$ cat src/rtl/led_pattern_sequencer_pkg.sv
// Shared types and constants for the LED pattern sequencer.
package led_pattern_sequencer_pkg;

    // Sequencer FSM states
    typedef enum logic [1:0] {
        ST_IDLE = 2'd0,
        ST_LOAD = 2'd1,
        ST_RUN  = 2'd2
    } state_e;

    // Pattern table entry layout: {enable, select1, select0, dur}
    localparam int unsigned ENTRY_W    = 10;
    localparam int unsigned ENABLE_BIT = 9;
    localparam int unsigned SEL1_BIT   = 8;
    localparam int unsigned SEL0_BIT   = 7;
    localparam int unsigned DUR_W      = 7;

    // Prescaler counter width
    localparam int unsigned CNT_W      = 32;

    // Extract the duration field (in ticks) from a table entry
    function automatic logic [DUR_W-1:0] entry_dur(input logic [ENTRY_W-1:0] entry);
        return entry[DUR_W-1:0];
    endfunction

endpackage

$ cat src/rtl/led_pattern_sequencer_tick.sv
// Duration-tick prescaler: counts 0..c_tick_max_count-1 while enabled.
module led_tick_prescaler
    import led_pattern_sequencer_pkg::*;
#(
    parameter int unsigned c_tick_max_count = 5_000_000
) (
    input  logic i_clk,
    input  logic i_reset,
    input  logic i_clear,
    input  logic i_enable,
    output logic o_tick_c
);

    localparam logic [CNT_W-1:0] TERM = CNT_W'(c_tick_max_count - 1);

    logic [CNT_W-1:0] cnt_q;
    logic [CNT_W-1:0] cnt_d;

    // Next count: clear wins, otherwise wrap at terminal count
    always_comb begin
        cnt_d = cnt_q;
        if (i_clear) begin
            cnt_d = '0;
        end else if (i_enable) begin
            cnt_d = (cnt_q == TERM) ? '0 : cnt_q + CNT_W'(1);
        end
    end

    assign o_tick_c = i_enable && (cnt_q == TERM);

    // Counter register
    always_ff @(posedge i_clk) begin
        if (i_reset) begin
            cnt_q <= '0;
        end else begin
            cnt_q <= cnt_d;
        end
    end

endmodule

$ cat src/rtl/led_pattern_sequencer.sv
// Steps through a writable table of LED blinker settings, holding each for a programmed number of ticks.
module led_pattern_sequencer
    import led_pattern_sequencer_pkg::*;
#(
    parameter int unsigned c_num_steps      = 8,
    parameter int unsigned c_tick_max_count = 5_000_000
) (
    input  logic                           i_clk,
    input  logic                           i_reset,
    input  logic                           i_start,
    input  logic                           i_stop,
    input  logic                           i_loop,
    input  logic                           i_wr_en,
    input  logic [$clog2(c_num_steps)-1:0] i_wr_addr,
    input  logic [ENTRY_W-1:0]             i_wr_data,
    output logic                           o_enable,
    output logic                           o_select1,
    output logic                           o_select0,
    output logic                           o_busy,
    output logic [$clog2(c_num_steps)-1:0] o_step,
    output logic                           o_done
);

    localparam int unsigned         STEP_W    = $clog2(c_num_steps);
    localparam logic [STEP_W-1:0]   LAST_STEP = STEP_W'(c_num_steps - 1);

    logic [ENTRY_W-1:0] table_q [c_num_steps];

    state_e             state_q, state_d;
    logic [STEP_W-1:0]  step_q,  step_d;
    logic [DUR_W-1:0]   rem_q,   rem_d;
    logic               en_q,    en_d;
    logic               sel1_q,  sel1_d;
    logic               sel0_q,  sel0_d;
    logic               busy_q,  busy_d;
    logic               done_q,  done_d;

    logic [ENTRY_W-1:0] entry_c;
    logic [DUR_W-1:0]   dur_c;
    logic               seq_end_c;
    logic               pre_clr_c;
    logic               tick_c;

    assign entry_c = table_q[step_q];
    assign dur_c   = entry_dur(entry_c);

    // Pattern table: writable in any state, cleared by reset
    always_ff @(posedge i_clk) begin
        if (i_reset) begin
            for (int unsigned i = 0; i < c_num_steps; i++) begin
                table_q[i] <= '0;
            end
        end else if (i_wr_en) begin
            table_q[i_wr_addr] <= i_wr_data;
        end
    end

    led_tick_prescaler #(
        .c_tick_max_count (c_tick_max_count)
    ) u_tick (
        .i_clk    (i_clk),
        .i_reset  (i_reset),
        .i_clear  (pre_clr_c),
        .i_enable (state_q == ST_RUN),
        .o_tick_c (tick_c)
    );

    // Next-state and output logic; stop overrides everything else
    always_comb begin
        state_d   = state_q;
        step_d    = step_q;
        rem_d     = rem_q;
        en_d      = en_q;
        sel1_d    = sel1_q;
        sel0_d    = sel0_q;
        done_d    = 1'b0;
        busy_d    = 1'b0;
        seq_end_c = 1'b0;
        pre_clr_c = 1'b0;

        case (state_q)
            ST_IDLE: begin
                // done_q high means the FSM has only just come back; ignore start
                if (i_start && !done_q) begin
                    step_d  = '0;
                    state_d = ST_LOAD;
                end
            end
            ST_LOAD: begin
                pre_clr_c = 1'b1;
                if (dur_c != '0) begin
                    en_d    = entry_c[ENABLE_BIT];
                    sel1_d  = entry_c[SEL1_BIT];
                    sel0_d  = entry_c[SEL0_BIT];
                    rem_d   = dur_c;
                    state_d = ST_RUN;
                end else begin
                    seq_end_c = 1'b1;
                end
            end
            ST_RUN: begin
                if (tick_c) begin
                    rem_d = rem_q - DUR_W'(1);
                    if (rem_q == DUR_W'(1)) begin
                        if (step_q != LAST_STEP) begin
                            step_d  = step_q + STEP_W'(1);
                            state_d = ST_LOAD;
                        end else begin
                            seq_end_c = 1'b1;
                        end
                    end
                end
            end
            default: begin
                state_d = ST_IDLE;
            end
        endcase

        // End of sequence: wrap if looping, unless the table is empty at step 0
        if (seq_end_c) begin
            if (i_loop && (step_q != '0)) begin
                step_d  = '0;
                state_d = ST_LOAD;
            end else begin
                state_d = ST_IDLE;
                step_d  = '0;
                en_d    = 1'b0;
                sel1_d  = 1'b0;
                sel0_d  = 1'b0;
                done_d  = 1'b1;
            end
        end

        if (i_stop) begin
            state_d = ST_IDLE;
            step_d  = '0;
            en_d    = 1'b0;
            sel1_d  = 1'b0;
            sel0_d  = 1'b0;
            done_d  = 1'b0;
        end

        busy_d = (state_d != ST_IDLE);
    end

    // State and output registers
    always_ff @(posedge i_clk) begin
        if (i_reset) begin
            state_q <= ST_IDLE;
            step_q  <= '0;
            rem_q   <= '0;
            en_q    <= 1'b0;
            sel1_q  <= 1'b0;
            sel0_q  <= 1'b0;
            busy_q  <= 1'b0;
            done_q  <= 1'b0;
        end else begin
            state_q <= state_d;
            step_q  <= step_d;
            rem_q   <= rem_d;
            en_q    <= en_d;
            sel1_q  <= sel1_d;
            sel0_q  <= sel0_d;
            busy_q  <= busy_d;
            done_q  <= done_d;
        end
    end

    assign o_enable  = en_q;
    assign o_select1 = sel1_q;
    assign o_select0 = sel0_q;
    assign o_busy    = busy_q;
    assign o_step    = step_q;
    assign o_done    = done_q;

endmodule

$ cat config.mk
export PLATFORM = asap7
export DESIGN_NAME = led_pattern_sequencer
export DESIGN_NICKNAME = d
export VERILOG_FILES = /design/src/rtl/led_pattern_sequencer_pkg.sv /design/src/rtl/led_pattern_sequencer_tick.sv /design/src/rtl/led_pattern_sequencer.sv
export SDC_FILE = /design/constraint.sdc
export NUM_CORES = 1
export LEC_CHECK = 0
export ABC_CLOCK_PERIOD_IN_PS = 1000
export BUFFER_PORTS_ARGS = -buffer_cell BUFx4_ASAP7_75t_R
export CORE_ASPECT_RATIO = 0.75
export CORE_UTILIZATION = 49
export CORNER = BC
export DETAILED_ROUTE_END_ITERATION = 12
export HOLD_SLACK_MARGIN = 15.0
export PLACE_DENSITY = 0.73
export SYNTH_ARGS = -nofsm -noshare
export SYNTH_HDL_FRONTEND = slang
export SYNTH_HIERARCHICAL = 1
export SYNTH_MINIMUM_KEEP_SIZE = 0
export SYNTH_SLANG_ARGS = --single-unit
$ cat constraint.sdc
# times in ps, capacitances in fF
create_clock -name i_clk -period 1000 [get_ports i_clk]
set_input_delay 100 -clock i_clk [delete_from_list [all_inputs] [get_ports i_clk]]
set_output_delay 100 -clock i_clk [all_outputs]
set_load 2 [all_outputs]
==> results.txt, run 1 <==
cell count after synthesis - 791
Routed Antenna Nets - 0
GR Overflow Total - 0
DP Wirelength - 1.32 mm
Hold Crit Start - table_q[4][2]$_SDFFCE_PN0P_
Setup Fix Bufs, Post-CTS - 0
Netlist cell types - 39
Avg Inst Size Synth - 0.125 um2
Area growth, synth to finish - 7.42%
Fillers - 968
leading cell type in the layout, fill and taps excluded - DFFHQNx1
FF-to-FF setup slack - 603 ps
Ys Warns - 33
most used cell, CP - INVx1
Register Area - 38.5 um2
Max Buffers Root-to-Sink - 2
Post-CTS Hold Buffers - 0
most frequent cells in the layout - DFFHQNx1, INVx1, OR3x1
CP max stage cell - OR4x2
Worst-Skew Late Latency - 63 ps
status - finished clean
Final TNS setup - 0 ps
Die X - 18.4 um
Total GRT Usage - 8.86%
Overall Power - 0.000481 W
global-route wire length before repair - 3.08 mm
Final Hold Fails - 0
post-synth top area share - 38.9%
Hold Path Sink - table_q[4][2]$_SDFFCE_PN0P_
# DRC - 0
flops & latches, synth - 132
Clk pin slew, worst setup/hold paths - 12 ps
Worst Path Buf+Inv - 3
final instance area - 106 um2
drt total wl - 1.93 mm
row cnt - 45
# setup viols final - 0
# port buffers - 26
leak pwr - 71.0 nW
critical path class - reg2reg
reg2reg path depth - 13
Primary FF master, synth - DFFHQNx1
largest net degree at the start of global routing - 95
Hold Path Class - reg2reg
Clock Root Buffer - BUFx4
final worst-path cycle share - 39.7%
pwr/cell area - 4530 nW/um2
worst path required time - 1049 ps
fin cells - 891
full die area - 263 um2
Initial Utilization - 49.8%
post-DR wirelength/cell - 2.16 um
Core ar. - 199 um2
Worst Tran Pin Value - 200 ps
Iteration-0 DRC Markers - 190
Hold Worst Slack - 46.8 ps
ys async rst share - 0%
crit-path cells - INVx1 -> NAND2x1 -> INVx1 -> INVx1 -> OR4x2 -> NOR2x2 -> AND3x1 -> AND5x1 -> AND3x1 -> OR2x2 -> NAND3x1 -> AO21x1 -> NOR3x1
crit end category - flip-flop
IO Pins - 27
unrepaired setup endpoints after global routing - false
CTS resizes - 0
delay of the slowest critical-path stage - 56 ps
placed inst area - 99.9 um2
synth top area cells - DFFHQNx1, OR3x1, OAI21x1
via count - 6975
die span in y - 14.3 um
synthesized net count - 810
R2R Path Start - state_q[1]$_SDFF_PP0_
CTS tree - done
slew margin rel. - 37.5%
layout cell share with drive strength beyond 1 - 25.8%
diode count - 0
WHS Path Cells - 2
VDD IR max - 2290 uV
crit-path leading delay family - simple AND/OR/NAND/NOR gates
gpl congestion - 0.614
layout net count - 807
leading area contributor after synthesis - DFFHQNx1
Critical Path Fanout Max - 14
Detailed Routing Iterations Pass 1 - 4
vias per std cell - 7.83
Critical Path Source Type - flip-flop
H-tree depth - 4
Placed Cells - 859
max_cap viols - 0
synthesized cell area - 99.0 um2
Worst EP arrival - 446 ps
post-layout minimum cycle time - 397 ps
Max Freq - 2.52 GHz
Seq/Total Area, Yosys - 38.9%
vias in the first global route - 6161
CTS buffer count - 17
multi-input combinational cell area - 51.5 um2
total clock sinks - 132
clk_skew - 4.51 ps
Max Slew Vio Count - 0
[worst max path at each step]
stage                               start                          end  slack [ps]  depth (start not counted)
global placement                  i_reset  table_q[3][9]$_SDFFCE_PN0P_         619                          7
floorplan           state_q[1]$_SDFF_PP0_                    flip-flop         667                         15
CTS                 state_q[1]$_SDFF_PP0_                    flip-flop         608                         13
detailed placement  state_q[1]$_SDFF_PP0_            o_busy$_SDFF_PP0_         611                         13
finish              state_q[1]$_SDFF_PP0_                    flip-flop         603                         13
global route        state_q[1]$_SDFF_PP0_                    flip-flop         590                         13
[routing by layer]
metal / GRT usage [%] / routed length (um)
M7: 0 / 0
M6: 0 / 0
M5: 2.49 / 40
M4: 2.12 / 216
M3: 15.4 / 844
M2: 23.5 / 824
[per-stage QoR]
stage | utilization, % | setup WS (ps)
2_1_floorplan | - | 667
3_3_place_gp | 50.3 | 619
3_5_place_dp | 50.3 | 611
4_1_cts | 53.5 | 608
5_1_grt | 53.5 | 590
6_report | 53.5 | 603
[registers in the layout, indices dropped and copies added, names as in the netlist, named ones only]
signal        flops
table_q          80
u_tick/cnt_q     32
rem_q             7
o_step            3
state_q           2
o_busy            1
o_done            1
o_enable          1
o_select0         1
o_select1         1
[synthesized netlist by cell type, drive strengths merged, types with 12 or more instances]
cell type  instances
AND2              21
AND3              29
AND4              16
AO21              52
BUF               49
DFFHQN           132
INV              104
NAND2             61
NOR2              12
OA21              53
OA211             34
OAI21             57
OR2               12
OR3               85
OR4               20
[worst register-to-register path, stage delays in order, from the launching register on]
cell and delay, ps:
DFFHQNx1 43, INVx1 17, NAND2x1 27, INVx1 50
INVx1 33, OR4x2 56, NOR2x2 15, AND3x1 28
AND5x1 39, AND3x1 20, OR2x2 19, NAND3x1 8
AO21x1 17, NOR3x1 12
[logic make-up (layout without fill, tap and decap cells)]
group / count (synthesis) / after routing / share of synthesized area [%]
XOR/XNOR: 14 / 14 / 2.27
flip-flops: 132 / 132 / 38.9
buffers and inverters: 153 / 163 / 9.13
AO/OA/AOI/OAI: 219 / 219 / 24.1
AND/OR/NAND/NOR: 273 / 273 / 25.6
[where the power goes]
group          internal, W  switching (W)   total, W
clock             0.000151      0.0000929   0.000244
sequential        0.000205     0.00000315   0.000208
combinational    0.0000129      0.0000161  0.0000291
total             0.000369       0.000112   0.000481
[cell type report]
cell class,instances,area share (%)
multi-input combinational,506,48.4
inverter,104,4.33
timing repair buffer,27,2.58
sequential,132,36.2
tap,90,2.47
clock inverter,9,1.23
clock buffer,23,4.80
No activity file was read; power rests on OpenSTA's default activity.
==> run 2, diff against run 1 <==
--- a/config.mk
+++ b/config.mk
@@ -5,14 +5,14 @@
 export SDC_FILE = /design/constraint.sdc
 export NUM_CORES = 1
 export LEC_CHECK = 0
-export ABC_CLOCK_PERIOD_IN_PS = 1000
+export ABC_CLOCK_PERIOD_IN_PS = 355
 export BUFFER_PORTS_ARGS = -buffer_cell BUFx4_ASAP7_75t_R
 export CORE_ASPECT_RATIO = 0.75
 export CORE_UTILIZATION = 49
 export CORNER = BC
 export DETAILED_ROUTE_END_ITERATION = 12
 export HOLD_SLACK_MARGIN = 15.0
-export PLACE_DENSITY = 0.73
+export PLACE_DENSITY = 0.75
 export SYNTH_ARGS = -nofsm -noshare
 export SYNTH_HDL_FRONTEND = slang
 export SYNTH_HIERARCHICAL = 1
==> constraint.sdc (replaced) <==
# times in ps, capacitances in fF
create_clock -name i_clk -period 355 [get_ports i_clk]
set_input_delay 35.5 -clock i_clk [delete_from_list [all_inputs] [get_ports i_clk]]
set_output_delay 35.5 -clock i_clk [all_outputs]
set_load 2 [all_outputs]
==> run 2 against run 1 <==
Die area stayed put; combinational power grew to 3.0 times the previous value; power grew to 2.9 times the previous value; sequential share of layout area decreased by 0.71 points; largest power group unchanged; non-clock buffer count is 30 higher; hold slack lost 31 ps; sequential cell count stayed put; largest cell class unchanged.
==> results.txt, run 2 (synthesis results as in run 1) <==
status - finished clean
Iteration-0 DRC Markers - 178
VDD IR max - 6080 uV
diode count - 0
largest net degree at the start of global routing - 75
final worst-path cycle share - 89.6%
Hold Worst Slack - 16.2 ps
unrepaired setup endpoints after global routing - false
die span in y - 14.3 um
gpl congestion - 0.596
Clk pin slew, worst setup/hold paths - 12 ps
Die X - 18.4 um
Detailed Routing Iterations Pass 1 - 4
Critical Path Source Type - flip-flop
crit-path cells - BUFx6f -> INVx5 -> NAND2x1 -> AO33x2 -> OR4x1 -> OR4x1 -> OAI21x1 -> AND3x1
FF-to-FF setup slack - 37 ps
GR Overflow Total - 0
post-layout minimum cycle time - 318 ps
Area growth, synth to finish - 9.57%
Top Registers - table_q x80, u_tick/cnt_q x32, rem_q x7
slew margin rel. - 49.3%
Final TNS setup - 0 ps
CTS buffer count - 17
delay of the slowest critical-path stage - 51 ps
H-tree depth - 4
critical path class - reg2reg
max_cap viols - 0
CTS resizes - 0
Final Hold Fails - 0
drt total wl - 1.88 mm
sequential fraction of design power - 42.6%
pwr/cell area - 12700 nW/um2
Routed Antenna Nets - 0
post-DR wirelength/cell - 2.04 um
global-route wire length before repair - 3.03 mm
vias in the first global route - 6015
crit-path leading delay family - simple AND/OR/NAND/NOR gates
Total GRT Usage - 8.82%
Hold Path Class - in2reg
Worst EP arrival - 372 ps
most used cell, CP - OR4x1
Worst-Skew Late Latency - 63 ps
Clock Root Buffer - BUFx4
# setup viols final - 0
Initial Utilization - 49.8%
leading cell type in the layout, fill and taps excluded - DFFHQNx1
max reg flops - 80
row cnt - 45
Max Slew Vio Count - 0
Overall Power - 0.00138 W
Most flops, register - table_q
Max Buffers Root-to-Sink - 2
via count - 6951
Int Power - 0.00107 W
full die area - 263 um2
CTS tree - done
vias per std cell - 7.55
CP max stage cell - OR4x1
clk_skew - 5.13 ps
crit end category - flip-flop
most frequent cells in the layout - DFFHQNx1, INVx1, OR3x1
Core ar. - 199 um2
# DRC - 0
total clock sinks - 132
Switching Fraction - 21.8%
clock share of power - 51.0%
DP Wirelength - 1.25 mm
IO Pins - 27
combinational share of power - 6.4%
Critical Path Fanout Max - 51
Setup WS pre-CTS - 42.4 ps
layout net count - 837
switching power total - 0.000300 W
layout cell share with drive strength beyond 1 - 28.5%
Fillers - 1004
leak pwr - 73.1 nW
Max Freq - 3.14 GHz
worst path required time - 409 ps
worst setup margin - 36.8 ps
Worst Tran Pin Value - 162 ps
Worst Path Buf+Inv - 2
# port buffers - 26
[run 2: cell count changes in the layout (fill, tap and decap cells not counted)]
cell,delta
BUFx12,+2
BUFx3,+4
BUFx6f,+2
CKINVDCx5p33,-2
INVx3,+3
INVx5,-3
BUFx2,+24
[run 2: routing by layer]
metal / vias up / GRT usage [%] / wire [um]
M7: - / 0 / 0
M6: 0 / 0 / 0
M5: 0 / 2.27 / 32
M4: 30 / 2.05 / 168
M3: 339 / 15.3 / 833
M2: 3786 / 23.7 / 845
M1: 2796 / - / -
[run 2: stage by stage]
stage	utilization [%]	std cells	instance area (um2)
after floorplan	-	791	99.0
after global placement	50.6	865	101
after detailed placement	50.6	865	101
after CTS	54.6	921	108
after global routing	54.6	921	108
final	54.6	921	108
[run 2: power groups by stage]
stage                     clock network [W]  logic (W)  registers, W
final                              0.000701  0.0000880      0.000586
after global routing               0.000725  0.0000923      0.000586
after CTS                          0.000705  0.0000880      0.000586
after detailed placement                  0  0.0000819      0.000603
after global placement                    0  0.0000813      0.000603
after floorplan                           0  0.0000660      0.000603
[run 2: what timing repair did]
item	4_1_cts	5_1_grt
hold buffers	24	0
setup buffers	0	0
hold endpoints to repair	90	0
[run 2: path summary, 6_finish.rpt]
check	start	endpoint	cells past startpoint
hold / removal	i_stop	flip-flop	4
setup reg to reg	flip-flop	o_done$_SDFF_PP0_	8
hold reg to reg	table_q[2][9]$_SDFFCE_PN0P_	table_q[2][9]$_SDFFCE_PN0P_	2
setup / recovery	flip-flop	o_done$_SDFF_PP0_	8
[run 2: final cells by class]
type	instances	area (um2)	share of cell area [%]
timing repair buffer	57	5.13	4.73
clock inverter	7	0.583	0.538
clock buffer	25	5.57	5.14
inverter	104	4.61	4.25
tap	90	2.62	2.42
multi-input combinational	506	51.5	47.4
sequential	132	38.5	35.5
[run 2: worst reg2reg max path: cells and delay by family, from the launching register on]
family / cells / stage delay [ps]
buffers and inverters: 2 / 82
AO/OA/AOI/OAI: 2 / 62
AND/OR/NAND/NOR: 4 / 125
flip-flops: 1 / 41
==> run 3, diff against run 2 <==
--- a/config.mk
+++ b/config.mk
@@ -7,12 +7,14 @@
 export LEC_CHECK = 0
 export ABC_CLOCK_PERIOD_IN_PS = 355
 export BUFFER_PORTS_ARGS = -buffer_cell BUFx4_ASAP7_75t_R
+export CELL_PAD_IN_SITES_DETAIL_PLACEMENT = 1
+export CELL_PAD_IN_SITES_GLOBAL_PLACEMENT = 2
 export CORE_ASPECT_RATIO = 0.75
-export CORE_UTILIZATION = 49
+export CORE_UTILIZATION = 37
 export CORNER = BC
 export DETAILED_ROUTE_END_ITERATION = 12
 export HOLD_SLACK_MARGIN = 15.0
-export PLACE_DENSITY = 0.75
+export PLACE_DENSITY = 0.82
 export SYNTH_ARGS = -nofsm -noshare
 export SYNTH_HDL_FRONTEND = slang
 export SYNTH_HIERARCHICAL = 1
==> run 3 against run 2 <==
Via count is 2.4% higher; register-to-register slack barely moved; combinational power increased by 1%; highest routed layer unchanged; sequential cell count is the same; final cell count increased by 1.7%; sequential share of layout area about the same; first-iteration DRC count shrank 24%; largest cell class unchanged; power fell by 5.9%.
==> results.txt, run 3 (synthesis results as in run 1) <==
status - finished clean
slew margin rel. - 46.9%
most used cell, CP - INVx1
DP Wirelength - 1.48 mm
total clock sinks - 132
diode count - 0
Detailed Routing Iterations Pass 1 - 4
Final Hold Fails - 0
layout net count - 843
Critical Path Fanout Max - 13
GR Overflow Total - 0
clk_skew - 4.40 ps
max reg flops - 80
pwr/cell area - 12000 nW/um2
wire length on M3 - 990 um
post-DR wirelength/cell - 2.34 um
final core utilization - 40.9%
H-tree depth - 4
Clk pin slew, worst setup/hold paths - 11 ps
Max Buffers Root-to-Sink - 2
Total GRT Usage - 7.91%
Clock Root Buffer - BUFx4
CTS tree - done
most frequent cells in the layout - DFFHQNx1, INVx1, OR3x1
Hold Crit Start - i_reset
M2 WL - 1.04 mm
Initial Utilization - 37.4%
Switching Fraction - 21.6%
largest net degree at the start of global routing - 48
Final TNS setup - 0 ps
Register Area - 38.5 um2
worst setup margin - 38.2 ps
fin cells - 937
clock share of power - 47.8%
critical path class - reg2reg
sequential fraction of design power - 45.3%
Max Slew Vio Count - 0
# port buffers - 26
Core ar. - 265 um2
Iteration-0 DRC Markers - 136
crit-path leading delay family - simple AND/OR/NAND/NOR gates
Worst Path Buf+Inv - 3
Critical Path Source Type - flip-flop
IO Pins - 27
Die X - 20.9 um
Top Registers - table_q x80, u_tick/cnt_q x32, rem_q x7
leak pwr - 72.8 nW
Worst Tran Pin Value - 170 ps
VDD IR max - 3900 uV
layout cell share with drive strength beyond 1 - 28.7%
unrepaired setup endpoints after global routing - false
row cnt - 52
vias per std cell - 7.60
switching power total - 0.000280 W
Worst EP arrival - 367 ps
# DRC - 0
Area growth, synth to finish - 9.43%
CTS buffer count - 17
Int Power - 0.00101 W
Routed Antenna Nets - 0
full die area - 338 um2
vias in the first global route - 6379
gpl congestion - 0.552
# setup viols final - 0
crit path from - state_q[1]$_SDFF_PP0_
Max Freq - 3.16 GHz
M4 WL - 129 um
delay of the slowest critical-path stage - 51 ps
leading cell type in the layout, fill and taps excluded - DFFHQNx1
die span in y - 16.2 um
Hold Path Class - in2reg
combinational share of power - 6.9%
max_cap viols - 0
Placed Cells - 885
Fillers - 1596
crit-path cells - INVx1 -> NAND2x1 -> INVx1 -> INVx1 -> OR4x2 -> NOR2x2 -> AND3x1 -> AND5x1 -> AND3x1 -> OR2x2 -> NAND3x1 -> AO21x1 -> NOR3x1
R2R Path Start - state_q[1]$_SDFF_PP0_
Worst-Skew Late Latency - 63 ps
Overall Power - 0.00129 W
worst path required time - 405 ps
drt total wl - 2.19 mm
via count - 7120
Most flops, register - table_q
CP max stage cell - OR4x2
Setup WS pre-CTS - 38.5 ps
final worst-path cycle share - 89.2%
global-route wire length before repair - 3.37 mm
multi-input combinational cell area - 51.5 um2
crit end category - flip-flop
post-layout minimum cycle time - 317 ps
## run 3: worst reg2reg max path, stage delays in order (launching register included)
cell      delay, ps
DFFHQNx1         42
INVx1            17
NAND2x1          11
INVx1            10
INVx1            17
OR4x2            51
NOR2x2           16
AND3x1           28
AND5x1           39
AND3x1           20
OR2x2            19
NAND3x1           9
AO21x1           17
NOR3x1           12
## run 3: per-layer routing
metal | GRT usage, % | share of wire (%) | vias to the layer above
M1 | - | - | 2804
M2 | 20.4 | 47 | 4012
M3 | 14.3 | 45 | 274
M4 | 2.18 | 5.9 | 30
M5 | 1.83 | 1.7 | 0
M6 | 0 | 0 | 0
M7 | 0 | 0 | -
## run 3: per-stage QoR
step / hold slack, ps / instance area [um2]
after floorplan: 39.1 / 99.0
after global placement: 46.0 / 101
after detailed placement: 46.5 / 101
after CTS: 16.2 / 108
after global routing: 16.8 / 108
final: 19.3 / 108
## run 3: path summary, 6_finish.rpt
path / endpoint / slack, ps / cells after the start
worst max-delay path: o_step[2]$_SDFFE_PP0P_ / 38 / 13
worst min-delay path: rem_q[0]$_SDFFE_PP0P_ / 19 / 3
worst max register to register: o_step[2]$_SDFFE_PP0P_ / 38 / 13
worst min register to register: table_q[5][1]$_SDFFCE_PN0P_ / 46 / 2
## run 3: power by group through the flow
stage	logic (W)	clock network, W	registers (W)
2_1_floorplan	0.0000660	0	0.000603
3_3_place_gp	0.0000831	0	0.000604
3_5_place_dp	0.0000836	0	0.000604
4_1_cts	0.0000897	0.000625	0.000587
5_1_grt	0.0000939	0.000640	0.000587
6_report	0.0000891	0.000619	0.000587
## run 3: what timing repair did
item | CTS | global route
hold endpoints to repair | 90 | 0
setup buffers | 0 | 0
resized for setup | 0 | 0
hold buffers | 24 | 0
## run 3: layout make-up
class	instances	area share, %
clock inverters	1	0.0673
flip-flops and latches	132	35.5
multi-input cells	506	47.5
inverters	104	4.25
clock buffers	27	4.72
repair buffers	63	5.12
well taps	104	2.80
